**config.mk**
```make
export PLATFORM = ihp-sg13g2
export DESIGN_NAME = daq_fifo_reader
export DESIGN_NICKNAME = d
export VERILOG_FILES = /design/src/rtl/daq_fifo_reader.sv
export SDC_FILE = /design/constraint.sdc
export NUM_CORES = 1
export LEC_CHECK = 0
export BUFFER_PORTS_ARGS = -buffer_cell sg13g2_buf_4
export CORE_UTILIZATION = 45
export DETAILED_ROUTE_END_ITERATION = 7
export PLACE_DENSITY = 0.75
export SYNTH_ARGS = -nofsm -noshare
export SYNTH_HDL_FRONTEND = slang
export SYNTH_SLANG_ARGS = --single-unit
```
**constraint.sdc**
```tcl
create_clock -name clk_i -period 1 [get_ports clk_i]
set_input_delay 0.1 -clock clk_i [delete_from_list [all_inputs] [get_ports clk_i]]
set_output_delay 0.1 -clock clk_i [all_outputs]
set_load 0.02 [all_outputs]
```
**src/rtl/daq_fifo_reader.sv**
```systemverilog
// -----------------------------------------------------------------------------
// daq_fifo_reader
//   Read-side consumer of the DAQ sample FIFO. Pops payload bytes one at a
//   time, frames them as {HDR_BYTE, sequence, payload[PAYLOAD]} and streams
//   the frame to the host link over a valid/ready byte interface.
//
//   Optional feature macro: DAQ_FIFO_CSUM_EN
//     defined   -> a trailing checksum byte (seq + sum of payload, mod 256)
//                  carries tx_eof_o; frame is PAYLOAD+3 bytes.
//     undefined -> tx_eof_o marks the last payload byte; frame is PAYLOAD+2.
//
// Ports
//   clk_i       in   1   single clock (FIFO read clock domain)
//   reset_i     in   1   asynchronous, active-high reset
//   en_i        in   1   allow new frames to start (sampled only in IDLE)
//   rdempty_i   in   1   FIFO read-side empty
//   fifo_q_i    in   8   FIFO read data, valid the cycle after rdreq_o
//   rdreq_o     out  1   FIFO pop strobe, one-cycle pulse
//   tx_data_o   out  8   link byte
//   tx_valid_o  out  1   tx_data_o valid
//   tx_ready_i  in   1   link accepts byte when tx_valid_o & tx_ready_i
//   tx_sof_o    out  1   marks header byte
//   tx_eof_o    out  1   marks last byte of frame
//   seq_o       out  8   sequence number of current/next frame
//   busy_o      out  1   high in any state other than IDLE
// -----------------------------------------------------------------------------
module daq_fifo_reader #(
  parameter int                    DATA_WIDTH   = 8,
  parameter int                    NUM_CH       = 8,
  parameter int                    BYTES_PER_CH = 2,
  parameter logic [DATA_WIDTH-1:0] HDR_BYTE     = 8'hA5
) (
  input  logic                  clk_i,
  input  logic                  reset_i,
  input  logic                  en_i,
  input  logic                  rdempty_i,
  input  logic [DATA_WIDTH-1:0] fifo_q_i,
  output logic                  rdreq_o,
  output logic [DATA_WIDTH-1:0] tx_data_o,
  output logic                  tx_valid_o,
  input  logic                  tx_ready_i,
  output logic                  tx_sof_o,
  output logic                  tx_eof_o,
  output logic [DATA_WIDTH-1:0] seq_o,
  output logic                  busy_o
);

  localparam int PAYLOAD = NUM_CH * BYTES_PER_CH;
  localparam int CNT_W   = (PAYLOAD > 1) ? $clog2(PAYLOAD) : 1;
  localparam logic [CNT_W-1:0] LAST_CNT = CNT_W'(PAYLOAD - 1);

  typedef enum logic [2:0] {
    IDLE   = 3'd0,
    HDR    = 3'd1,
    SEQ    = 3'd2,
    FETCH  = 3'd3,
    WAIT_Q = 3'd4,
    SEND   = 3'd5,
    CSUM   = 3'd6
  } state_t;

  state_t                r_state;
  state_t                w_next;
  logic [CNT_W-1:0]      r_cnt;
  logic [DATA_WIDTH-1:0] r_hold;
  logic [DATA_WIDTH-1:0] r_seq;
`ifdef DAQ_FIFO_CSUM_EN
  logic [DATA_WIDTH-1:0] r_csum;
`endif

  logic                  w_rdreq;
  logic                  w_tx_valid;
  logic                  w_sof;
  logic                  w_eof;
  logic [DATA_WIDTH-1:0] w_tx_data;
  logic                  w_last;
  logic                  w_accept;

  assign w_last   = (r_cnt == LAST_CNT);
  assign w_accept = w_tx_valid & tx_ready_i;

  // Next-state and outputs. Outputs depend only on the state and registered
  // data, so they stay stable for as long as the link stalls a byte.
  // NOTE: every signal gets a default before the case so no path leaves it
  // unassigned; otherwise synthesis infers a latch.
  always_comb begin
    w_next     = r_state;
    w_rdreq    = 1'b0;
    w_tx_valid = 1'b0;
    w_sof      = 1'b0;
    w_eof      = 1'b0;
    w_tx_data  = '0;
    case (r_state)
      IDLE: begin
        if (en_i && !rdempty_i) w_next = HDR;
      end
      HDR: begin
        w_tx_data  = HDR_BYTE;
        w_tx_valid = 1'b1;
        w_sof      = 1'b1;
        if (tx_ready_i) w_next = SEQ;
      end
      SEQ: begin
        w_tx_data  = r_seq;
        w_tx_valid = 1'b1;
        if (tx_ready_i) w_next = FETCH;
      end
      FETCH: begin
        // Underrun simply waits here; the pop is gated by rdempty_i directly.
        if (!rdempty_i) begin
          w_rdreq = 1'b1;
          w_next  = WAIT_Q;
        end
      end
      WAIT_Q: begin
        w_next = SEND;
      end
      SEND: begin
        w_tx_data  = r_hold;
        w_tx_valid = 1'b1;
`ifdef DAQ_FIFO_CSUM_EN
        if (tx_ready_i) w_next = w_last ? CSUM : FETCH;
`else
        w_eof = w_last;
        if (tx_ready_i) w_next = w_last ? IDLE : FETCH;
`endif
      end
`ifdef DAQ_FIFO_CSUM_EN
      CSUM: begin
        w_tx_data  = r_csum;
        w_tx_valid = 1'b1;
        w_eof      = 1'b1;
        if (tx_ready_i) w_next = IDLE;
      end
`endif
      default: w_next = IDLE;
    endcase
  end

  // NOTE: sequential state uses non-blocking assignments so every register
  // samples pre-edge values, independent of statement order.
  always_ff @(posedge clk_i or posedge reset_i) begin
    if (reset_i) begin
      r_state <= IDLE;
      r_cnt   <= '0;
      // NOTE: the hold byte is a single register, not a memory array, so it
      // is cheap to reset and keeps tx_data_o deterministic after reset.
      r_hold  <= '0;
      r_seq   <= '0;
`ifdef DAQ_FIFO_CSUM_EN
      r_csum  <= '0;
`endif
    end else begin
      r_state <= w_next;

      // fifo_q_i is valid the cycle after the pop, i.e. while in WAIT_Q.
      if (r_state == WAIT_Q) r_hold <= fifo_q_i;

      if (r_state == SEND && w_accept) begin
        r_cnt <= w_last ? '0 : r_cnt + CNT_W'(1);
      end

`ifdef DAQ_FIFO_CSUM_EN
      if (r_state == SEQ && w_accept)  r_csum <= r_seq;
      if (r_state == SEND && w_accept) r_csum <= r_csum + r_hold;
`endif

      // Sequence advances when the frame's final byte is taken by the link.
      if (w_accept && w_eof) r_seq <= r_seq + DATA_WIDTH'(1);
    end
  end

  assign rdreq_o    = w_rdreq;
  assign tx_data_o  = w_tx_data;
  assign tx_valid_o = w_tx_valid;
  assign tx_sof_o   = w_sof;
  assign tx_eof_o   = w_eof;
  assign seq_o      = r_seq;
  assign busy_o     = (r_state != IDLE);

endmodule
```
=== Word-level counts from Yosys, hierarchy flattened ===
Cells that the tools add are included.

* $add $sub $neg: 2
* Multipliers: 0
* Divide/modulo/power cells: 0
* Order comparisons: 0
* Equality and inequality tests: 11
* Shift-type cells: 0
* Muxes and demuxes: 14
* Bitwise operators: 1
* Reduce and logical (&&, ||, !) cells: 8

{| class="wikitable"
|+ Operators by type and width
! kind !! count
|-
| one-hot mux 8 bit (3 select lines) || 1
|-
| one-hot mux 3 bit (6 select lines) || 1
|-
| 2-to-1 mux 3 bit || 5
|-
| != test 2 bit (second input constant) || 5
|-
| adder 8 x 1 -> 8 bit (second input constant) || 1
|-
| == test 3 x 2 -> 1 bit (second input constant) || 2
|-
| == test 3 bit (second input constant) || 2
|-
| 2-to-1 mux 1 bit || 5
|-
| AND reduction 5 bit || 1
|-
| adder 4 x 1 -> 4 bit (second input constant) || 1
|-
| == test 4 bit (second input constant) || 1
|-
| 2-to-1 mux 4 bit || 1
|-
| == test 3 x 1 -> 1 bit (second input constant) || 1
|-
| logical AND 1 bit || 3
|-
| zero test 3 bit || 1
|-
| nonzero test 3 bit || 1
|-
| OR reduction 3 bit || 1
|-
| 2-to-1 mux 2 bit || 1
|-
| bitwise AND 1 bit || 1
|-
| zero test 1 bit || 1
|}

* Register bits after elaboration: 23
* Bits in latches: 0
* Bits in writable memories: 0
* Memory bits (read-only): 0
* Input bits: 13
* Memories: 0

=== Depth between registers and ports, before layout ===
Gate-level depths: netlist of run 1.

* Depth after elaboration: 5
* Mapped depth: 5
* Mapped depth without buffers: 4

=== Least setup slack after synthesis of run 1 ===
No wires, ideal clock.

* Path kind: reg2reg
* Start point: register r_state[2]
* End point: register r_seq[3] (netlist: seq_o[3])
* Library setup time: 0.125 ns
* Data arrival time: 0.903 ns
* Data required time: 0.875 ns
* Slack: -0.028 ns
* Stages on the path, launching flop included: 6
* Period minus slack after synthesis: 1.028 ns
* Path through: dfrbpq_1 -> buf_16 -> nand3b_1 -> nor3_2 -> nand4_1 -> xnor2_1

* Word-level cells in the longest chain between the ends: 5

{| class="wikitable"
|+ RTL lines
! item !! RTL line !! source
|-
| start, declared || 62 || <nowiki>state_t r_state;</nowiki>
|-
| start signal, assigned || 154 || <nowiki>r_state <= w_next;</nowiki>
|-
| == test 3 bit, or another cell as far along || 93 || <nowiki>case (r_state)</nowiki>
|-
| OR reduction 3 bit (no source line) || n/a ||
|-
| 2-to-1 mux 1 bit || 93 ||
|-
| bitwise AND 1 bit || 80 || <nowiki>assign w_accept = w_tx_valid & tx_ready_i;</nowiki>
|-
| logical AND 1 bit * || 169 || <nowiki>if (w_accept && w_eof) r_seq <= r_seq + DATA_WIDTH'(1);</nowiki>
|-
| end signal, assigned || 169 ||
|-
| end, declared || 66 || <nowiki>logic [DATA_WIDTH-1:0] r_seq;</nowiki>
|}

Mark *: on every way between the ends. The rest lies on a longest branch, timed or not.
A chain may end at the register's enable or synchronous reset.

=== Worst setup path in the final report of run 1 ===
* Start point: register r_state[2]
* End point: output port tx_data_o[7]

* Word-level cells in the longest chain between the ends: 2

{| class="wikitable"
|+ RTL lines
! item !! RTL line !! source
|-
| == test 3 bit, or another cell as far along || 93 ||
|-
| one-hot mux 8 bit (3 select lines) * || 93 ||
|-
| end, declared || 39 || <nowiki>output logic [DATA_WIDTH-1:0] tx_data_o,</nowiki>
|}

Marks and branches as above.

==> out/qor.yml, run 1 <==
synthToLayoutAreaGrowth_pct: 44.6
layout.cells.non_filler: 183
num_tap_cells: 0
vias_per_cell: 5.64
worst-path-max-fanout: 8
ctsHoldBuffers: 0
die_h_um: 105
drv_cap: 0
tightestPinTransition_ps: 195
cp_cell_sequence: "buf_8 -> nor3_2 -> buf_8 -> nand2_2 -> o21ai_1 -> buf_4"
die_area_mm2: 0.0110
yosysWarnings: 1
rows: 18
synth_xor_area_share_pct: 7.92
wl_mm: 4.44
reg2reg_from: "r_state[0]"
grt.total_usage_pct: 5.46
die_x_um: 105
gp_congestion: 0.494
min_from: "fifo_q_i[3]"
drive_gt1_share_pct: 41.0
pwr-share-comb_pct: 44.0
p_total_mw: 3.85
grt_max_degree: 9
r2r-end: "seq_o[6]"
violations: "negative setup slack"
wl_per_cell_um: 24.2
n_antenna_cell: 0
hold_viol: 0
min_path_cells: 2
synth_comb_area_leader: "simple AND/OR/NAND/NOR gates"
place_hpwl_mm: 3.25
synth_nets: 129
cp_slowest_cell: "dfrbpq_2"
final-setup-viol-count: 12
drtAntennaViolNets: 0
clock_path_buffers: 2
path_class: "reg2out"
cp-end-kind: "primary output"
max_slew_margin_pct: 92.2
syn_area_per_cell_um2: 19.0
min_to: "r_hold[3]"
synthDistinctLibCells: 26
cts.sinks: 23
critPathMaxStageDelay_ps: 200
p_switching_mw: 1.01
finalMaxSlewViolations: 0
ir_worst_vdd_uv: 14000
cp_data_arrival_time_ps: 1000
p_clk_share_pct: 11.0
fill_cells: 207
grt_first_pass_wirelength_mm: 6.63
firstDrtPassIters: 4
fin_tns_setup_ps: -656
crit_top_cell: "buf_8"
syn_area_mm2: 0.00220
num_vias: 1032
start_util_pct: 46.5
ys_seq_area_share_pct: 51.2
power.share.sequential_pct: 45.0
drc: 0
internal_power_mw: 2.84
post-route-util_pct: 67.2
p_leak_nw: 131
wirelength_metal2_mm: 2.53
numCtsBuffers: 5
synth_compound_area_share_pct: 7.08
drtIter0Drc: 42
port_buffers: 33
timing.final.crit_share_pct: 110
syn_inst: 116
power.density_mw_per_mm2: 1210
wl_metal4_um: 104
drv_fanout: 0
pre_cts_ws_ps: -2.44
num-nets-final: 195
placeableCoreArea_mm2: 0.00474
synth_mux_area_share_pct: 6.60
ios: 34
rsz0062_at_grt: "true"
htreeDepth: 2
grt.overflow.total: 0
status: "complete, but fails checks"
worstHoldPathType: "in2reg"
worstSkewPairLatency_ps: 190
r2r_cells: 6
synth_simple_gate_area_share_pct: 19.7
required_ps: 900
cts_root_buffer: "buf_4"
max_freq_ghz: 0.913
tritoncts: "built"
antenna_found_initial: 0
route.metal3.wl_mm: 1.80
grt_pass1_vias: 1048
skew_ps: 9.28
start_kind: "flip-flop"
path_clk_slew_ps: 50
placed_cells: 164
fin_crit_ps: 1100
worst_slack_ps: -95.3
swShare_pct: 26.4
reg2reg_slack_ps: -20
yosys_register_bits: 23
-- synth_stat cells (all sizes together) --
library cell	number	area, µm²
dfrbpq	23	1130
xnor2	10	145
nand2	9	65.3
inv	8	43.5
mux2	8	145
a22oi	6	65.1
nor2b	6	54.4
o21ai	6	54.4
nand3	5	45.4
nand4	5	54.4
a21oi	4	36.3
buf	4	122
nor2	4	32.7
and2	3	27.2
nand3b	3	38.1
nor3	3	41.7
or2	3	29.0
nand2b	2	18.1
xor2	2	29.0
and3	1	12.7
or3	1	14.5
-- power groups by stage --
stage                     logic (mW)  clock network [mW]  registers (mW)
after floorplan                0.849                   0            1.74
after global placement          1.15                   0            1.74
after detailed placement        1.19                   0            1.74
after CTS                       1.33               0.421            1.74
after global routing            1.79               0.461            1.77
final                           1.69               0.422            1.73
-- sequential cells by signal (all words and copies together), names as in the netlist --
signal   cells
r_state      3
r_cnt        4
r_hold       8
seq_o        8
-- per-layer routing --
metal,part of all wire [%],up-vias,global-route usage (%)
Metal2,57,458,14.9
Metal5,0,-,0
Metal3,41,23,7.78
Metal4,2.3,0,0.134
Metal1,-,551,-
-- kinds of logic (layout without fill, tap and decap cells) --
group	Yosys count	count (layout)
and+or+nand+nor	45	45
DFF	23	23
xor gates and xnor gates	12	12
muxes	8	8
buffers and inverters	12	79
AOI/OAI and AO/OA	16	16
-- what timing repair did --
item | 4_1_cts | 5_1_grt
hold endpoints to repair | 0 | 0
setup endpoints to repair | 10 | 32
setup buffers | 5 | 6
resized for setup | 17 | 22
pin swaps | 5 | 12
-- worst max-delay path by stage --
stage	startpoint	to	slack, ps
finish	r_state[2]	tx_data_o[7]	-100
global route	r_state[2]	tx_data_o[5]	-140
CTS	r_state[2]	tx_data_o[7]	-60
detailed placement	r_state[0]	rdreq_o	-2
global placement	r_state[0]	rdreq_o	40
floorplan	r_state[1]	seq_o[6]	-8
-- stage by stage --
stage	hold WS (ps)	instance area, µm²
global placement	291	2730
finish	94.5	3180
detailed placement	295	2730
CTS	91.6	2940
global route	80.2	3180
floorplan	199	2200
-- critical path: cells and delay by family (launching register included) --
kind | cells | cell delay, ps
buf+inv | 3 | 350
flops | 1 | 200
simple gates | 2 | 200
compound gates | 1 | 60
-- final cells by class --
cell class	instances	area, µm²	share of cell area (%)
Clock buffer	7	87.1	2.74
Clock inverter	1	5.44	0.171
Inverter	8	45.4	1.43
Multi-Input combinational cell	81	953	29.9
Sequential cell	23	1130	35.6
Timing Repair Buffer	63	960	30.2
-- placed cells by master, fill, tap and decap left out, drive strengths merged, types with 6 or more instances in the layout --
master and instances:
a22oi 6, inv 9, o21ai 6, nor2b 6, nand2 9, mux2 8
xnor2 10, buf 70, dfrbpq 23
(Power assumes the default switching activity.)
==> run 2, diff against run 1 <==
==> constraint.sdc (replaced) <==
create_clock -name clk_i -period 1 [get_ports clk_i]
set_input_delay 0.2 -clock clk_i [delete_from_list [all_inputs] [get_ports clk_i]]
set_output_delay 0.2 -clock clk_i [all_outputs]
set_load 0.02 [all_outputs]
==> run 2 against run 1 <==
Clock skew down 2.6 ps. Critical path depth unchanged. Register-to-register slack hardly changed. Total power down 8.5%. Core utilization shrank 3.5 points. Global-route usage is 0.17 points lower. Largest cell class unchanged. Sequential power hardly changed. Cell count grew 1.1%. Highest routed layer unchanged. Setup slack worse by 18 ps. The run still ends with negative setup slack unresolved.
==> out/qor.yml, run 2 (synthesis gave the netlist of run 1 again) <==
drive_gt1_share_pct: 40.0  # -0.98 points
num_vias: 1024  # -0.78%
n_antenna_cell: 0  # unchanged
worstSkewPairLatency_ps: 190  # about the same
swShare_pct: 27.3  # +0.93 points
ios: 34  # unchanged
cp_slowest_cell: "dfrbpq_2"
max_slew_margin_pct: 92.1  # -0.12 points
synthToLayoutAreaGrowth_pct: 37.0
ctsHoldBuffers: 0  # unchanged
drtIter0Drc: 57  # +36%
hold_viol: 0  # unchanged
worst-path-max-fanout: 3  # -5
ir_worst_vdd_uv: 12800  # -8.9%
num-nets-final: 197  # +1.0%
cp_cell_sequence: "inv_4 -> nor3_2 -> buf_1 -> nand2_2 -> o21ai_1 -> buf_4"
power.density_mw_per_mm2: 1170  # -3.4%
fill_cells: 235  # +14%
drv_cap: 0  # unchanged
violations: "negative setup slack"
firstDrtPassIters: 4  # unchanged
rsz0062_at_grt: "true"
skew_ps: 6.69  # -2.59 ps
p_clk_share_pct: 11.8  # +0.8 points
die_area_mm2: 0.0110  # unchanged
placed_cells: 166  # +1.2%
layout.cells.non_filler: 185  # +1.1%
numCtsBuffers: 5  # unchanged
mostFrequentLayoutCells: "buf_4, buf_1, dfrbpq_1"
fin_hold_ws_ps: 195  # +100 ps
wl_per_cell_um: 23.1  # -4.9%
grt_first_pass_wirelength_mm: 6.43  # -3.0%
rows: 18  # unchanged
power.share.sequential_pct: 49.8  # +4.8 points
tightestPinTransition_ps: 198  # +3.09 ps
antenna_found_initial: 0  # unchanged
required_ps: 800  # -100 ps
internal_power_mw: 2.56  # -9.6%
cp-end-kind: "primary output"
path_class: "reg2out"
grt.overflow.total: 0  # unchanged
tritoncts: "built"
finalMaxSlewViolations: 0  # unchanged
mostFrequentLayoutCell: "buf_4"
timing.final.crit_share_pct: 111  # +1.8 points
drv_fanout: 0  # unchanged
cts.sinks: 23  # unchanged
drtAntennaViolNets: 0  # unchanged
worstHoldPathType: "in2reg"
p_switching_mw: 0.961  # -5.3%
start_kind: "flip-flop"
die_h_um: 105  # unchanged
grt_max_degree: 9  # unchanged
start_util_pct: 46.5  # unchanged
clock_path_buffers: 2  # unchanged
port_buffers: 33  # unchanged
htreeDepth: 2  # unchanged
status: "complete, but fails checks"
final-setup-viol-count: 18  # +6
drc: 0  # unchanged
max_freq_ghz: 0.898  # -1.6%
grt_pass1_vias: 1011  # -3.5%
die_x_um: 105  # unchanged
critPathMaxStageDelay_ps: 210  # about the same
gp_congestion: 0.487  # -1.3%
place_hpwl_mm: 3.30  # +1.7%
p_leak_nw: 131  # +0.52%
wl_mm: 4.27  # -3.8%
pre_cts_ws_ps: -12.3  # -9.90 ps
grt.total_usage_pct: 5.29  # -0.17 points
cp_data_arrival_time_ps: 910  # -90 ps
post-route-util_pct: 63.7  # -3.5 points
path_clk_slew_ps: 50  # about the same
worst_slack_ps: -113  # -18.0 ps
cts_root_buffer: "buf_4"
placeableCoreArea_mm2: 0.00474  # unchanged
num_tap_cells: 0  # unchanged
fin_crit_ps: 1110  # +18.0 ps
vias_per_cell: 5.54  # -1.8%
pwr-share-comb_pct: 38.4  # -5.6 points
[run 2: cell count changes in the layout (fill, tap and decap cells not counted), moves of 2 or more]
cell | previous run | this run
buf_2 | 8 | 12
buf_16 | 3 | 0
nand2_2 | 5 | 7
buf_8 | 10 | 4
buf_1 | 15 | 20
buf_4 | 34 | 36
nand2_1 | 4 | 2
[run 2: metal layers]
layer	track usage, %	routed length (µm)
Metal2	14.9	2560
Metal5	0	0
Metal4	0	66
Metal3	7.28	1630
[run 2: final cells by class]
cell class,instances,area (µm²),area share (%)
Timing Repair Buffer,65,784,26.0
Inverter,8,49.0,1.62
Clock inverter,1,5.44,0.181
Clock buffer,7,87.1,2.89
Multi-Input combinational cell,81,958,31.8
Sequential cell,23,1130,37.5
[run 2: power groups by stage]
| stage | logic, mW | registers (mW) | clock network, mW |
|---|---|---|---|
| 6_report | 1.35 | 1.76 | 0.416 |
| 5_1_grt | 1.45 | 1.79 | 0.458 |
| 4_1_cts | 1.27 | 1.76 | 0.428 |
| 3_5_place_dp | 1.15 | 1.77 | 0 |
| 3_3_place_gp | 1.12 | 1.76 | 0 |
| 2_1_floorplan | 0.849 | 1.74 | 0 |
[run 2: worst paths after layout]
kind / end / depth (start not counted) / start / slack [ps]
setup / recovery: tx_data_o[7] / 6 / r_state[1] / -110
hold / removal: r_hold[0] / 2 / fifo_q_i[0] / 200
setup reg to reg: seq_o[6] / 6 / r_cnt[3] / -30
hold reg to reg: seq_o[3] / 1 / seq_o[3] / 310
max in group asynchronous: seq_o[1] / 3 / reset_i / 430
min in group asynchronous: r_state[1] / 2 / reset_i / 350
[run 2: worst max-delay path, delay by kind of cell, from the launching register on]
kind,cells,cell delay (ps)
and+or+nand+nor,2,160
AOI/OAI and AO/OA,1,60
DFF,1,210
buffers and inverters,3,290
[run 2: stage by stage]
step                instance area [µm²]  setup TNS (ps)  total power [mW]
floorplan                          2200           -7.91              2.59
global placement                   2730               0              2.87
detailed placement                 2730           -12.3              2.91
CTS                                2920           -1070              3.46
global route                       3020           -2550              3.69
finish                             3020           -1170              3.52
[run 2: what timing repair did]
action                                  in CTS  in global routing
endpoints found under the setup margin      13                 31
gates cloned                                 0                  0
gates resized for setup                     17                 10
pin swaps                                    5                 10
setup buffers                                5                  6
==> run 3, diff against run 2 <==
ABC_AREA = 1   (was unset)
==> run 3 against run 2 <==
The flow still finishes with violations (negative setup slack). Via count is 16% higher. Setup slack worse by 35 ps. Clock-buffer cell count stayed put.
==> out/qor.yml, run 3 <==
fin_tns_setup_ps: -2210  # -1030 ps
synthDistinctLibCells: 20  # -23%
p_switching_mw: 1.01  # +5.2%
max_slew_margin_pct: 93.1  # +1.0 points
mostFrequentLayoutCell: "buf_4"
critPathMaxStageDelay_ps: 230  # +20 ps
p_total_mw: 3.44  # -2.3%
syn_area_per_cell_um2: 15.6  # -18%
grt.overflow.total: 0  # unchanged
power.density_mw_per_mm2: 1100  # -5.9%
status: "complete, but fails checks"
drive_gt1_share_pct: 39.2  # -0.83 points
antenna_found_initial: 0  # unchanged
drtAntennaViolNets: 0  # unchanged
yosys.area.top_type_share_pct: 52.4  # +1.2 points
p_leak_nw: 104  # -21%
final_area_mm2: 0.00313  # +3.9%
worst-path-max-fanout: 3  # unchanged
cp_slowest_cell: "dfrbpq_2"
placeableCoreArea_mm2: 0.00441  # -6.9%
cp_data_arrival_time_ps: 950  # +40 ps
max_freq_ghz: 0.871  # -3.0%
crit_buf_inv: 2  # -1
gp_congestion: 0.489  # +0.41%
multi_input_area_um2: 989  # +3.2%
start_kind: "flip-flop"
tightestPinTransition_ps: 172  # -25.9 ps
required_ps: 800  # about the same
drv_fanout: 0  # unchanged
die_h_um: 104  # -0.80%
rows: 17  # -1
cp_cell_sequence: "nor3_2 -> buf_2 -> nand2_1 -> o21ai_1 -> buf_4"
critical_path.top_delay_family: "buffers and inverters"
violations: "negative setup slack"
worst_slack_ps: -148  # -34.7 ps
path_class: "reg2out"
rsz0062_at_grt: "true"
start_util_pct: 48.7  # +2.2 points
fin_crit_ps: 1150  # +34.7 ps
final-setup-viol-count: 29  # +11
yosysMostFrequentCell: "nand2_1"
wl_per_cell_um: 21.6  # -6.1%
internal_power_mw: 2.43  # -5.0%
firstDrtPassIters: 4  # unchanged
yosys_register_bits: 23  # unchanged
port_buffers: 33  # unchanged
ctsHoldBuffers: 0  # unchanged
die_x_um: 104  # -0.80%
worstHoldPathType: "in2reg"
wirelength_metal2_mm: 2.63  # +2.7%
worstSkewPairLatency_ps: 200  # about the same
hold_viol: 0  # unchanged
finalMaxSlewViolations: 0  # unchanged
mostFrequentLayoutCells: "buf_4, buf_1, nand2_1"
grt_first_pass_wirelength_mm: 7.24  # +13%
synthFlopType: "dfrbpq_1"
ir_worst_vdd_uv: 11700  # -8.4%
numCtsBuffers: 5  # unchanged
cp-end-kind: "primary output"
synth_nets: 151  # +17%
htreeDepth: 2  # unchanged
fill_cells: 210  # -11%
syn_inst: 138  # +19%
vias_per_cell: 5.47  # -1.2%
regArea_mm2: 0.00114  # +0.32%
route.metal3.wl_mm: 1.79  # +9.6%
placedInstanceArea_mm2: 0.00272  # -0.46%
n_antenna_cell: 0  # unchanged
num_vias: 1187  # +16%
wl_mm: 4.70  # +10%
clock_path_buffers: 2  # unchanged
path_clk_slew_ps: 80  # +30 ps
pwr-share-comb_pct: 40.7  # +2.3 points
timing.final.crit_share_pct: 115  # +3.5 points
die_area_mm2: 0.0108  # -1.6%
ios: 34  # unchanged
cts_root_buffer: "buf_2"
grt_pass1_vias: 1162  # +15%
drtIter0Drc: 105  # +84%
synth_area_leaders: "dfrbpq_1, nand2_1, o21ai_1"
syn_area_mm2: 0.00215  # -2.4%
grt_max_degree: 9  # unchanged
num_tap_cells: 0  # unchanged
power.share.sequential_pct: 50.0  # +0.2 points
cts.sinks: 23  # unchanged
drv_cap: 0  # unchanged
yosysWarnings: 1  # unchanged
synth_top_area_cell: "dfrbpq_1"
drc: 0  # unchanged
p_clk_share_pct: 9.4  # -2.4 points
synthTopCellsByCount: "nand2_1, dfrbpq_1, inv_1, o21ai_1, nor2_1"
ys_seq_area_share_pct: 52.4  # +1.2 points
place_hpwl_mm: 3.49  # +5.5%
num-nets-final: 229  # +16%
skew_ps: 11.8  # +5.10 ps
tritoncts: "built"
swShare_pct: 29.4  # +2.1 points
grt.total_usage_pct: 6.21  # +0.91 points
synthToLayoutAreaGrowth_pct: 45.9
wl_metal4_um: 273  # +310%
## run 3: metal layers
metal / vias up / global-route usage (%) / part of all wire [%]
Metal1: 611 / - / -
Metal2: 512 / 17.0 / 56
Metal3: 64 / 8.55 / 38
Metal4: 0 / 0.406 / 5.8
Metal5: - / 0 / 0
## run 3: timing repair
| action | 4_1_cts | 5_1_grt |
|---|---|---|
| gates resized for setup | 21 | 19 |
| endpoints found under the setup margin | 18 | 35 |
| setup buffers | 17 | 15 |
| pin swaps | 8 | 14 |
| gates cloned | 0 | 0 |
## run 3: power by group through the flow
stage               combinational [mW]  clock, mW  sequential, mW
floorplan                        0.628          0            1.70
global placement                  1.03          0            1.73
detailed placement                1.05          0            1.74
CTS                               1.20      0.329            1.72
global route                      1.53      0.372            1.74
finish                            1.40      0.323            1.72
## run 3: logic make-up (layout without fill, tap and decap cells)
group           after synthesis  count (layout)  synth area share, %
mux                           6               6                 5.07
simple gates                 63              63                 24.2
compound gates               20              20                 8.45
xor+xnor                      7               7                 4.73
flops                        23              23                 52.4
buf+inv                      19              98                 5.15
## run 3: worst reg2reg max path, stage delays in order (launching register included)
cell      delay [ps]
dfrbpq_2         240
buf_1             80
buf_1             60
buf_1             60
buf_1             60
buf_1             70
buf_1             70
nand2_2           80
buf_8            110
mux2_1           130
## run 3: final cells by class
cell class / instances / area share, %
Inverter: 18 / 3.65
Clock buffer: 7 / 1.91
Sequential cell: 23 / 36.2
Clock inverter: 1 / 0.174
Multi-Input combinational cell: 96 / 31.6
Timing Repair Buffer: 72 / 26.5
## run 3: worst paths after layout
path | from | end | slack [ps] | depth (start not counted)
min reg2reg | r_cnt[0] | r_cnt[0] | 300 | 1
max in group asynchronous | reset_i | seq_o[0] | 450 | 3
max | r_state[0] | tx_data_o[1] | -150 | 5
max reg2reg | r_state[2] | r_hold[5] | -80 | 9
min | fifo_q_i[1] | r_hold[1] | 160 | 3
min in group asynchronous | reset_i | r_hold[0] | 340 | 2
## run 3: stage by stage
step	std cells	util (%)	hold slack, ps	worst slack [ps]
floorplan	138	-	262	22.3
global placement	182	61.7	276	31.3
detailed placement	182	61.7	280	7.35
CTS	207	67.6	174	-143
global route	217	71.0	144	-239
finish	217	71.0	163	-148
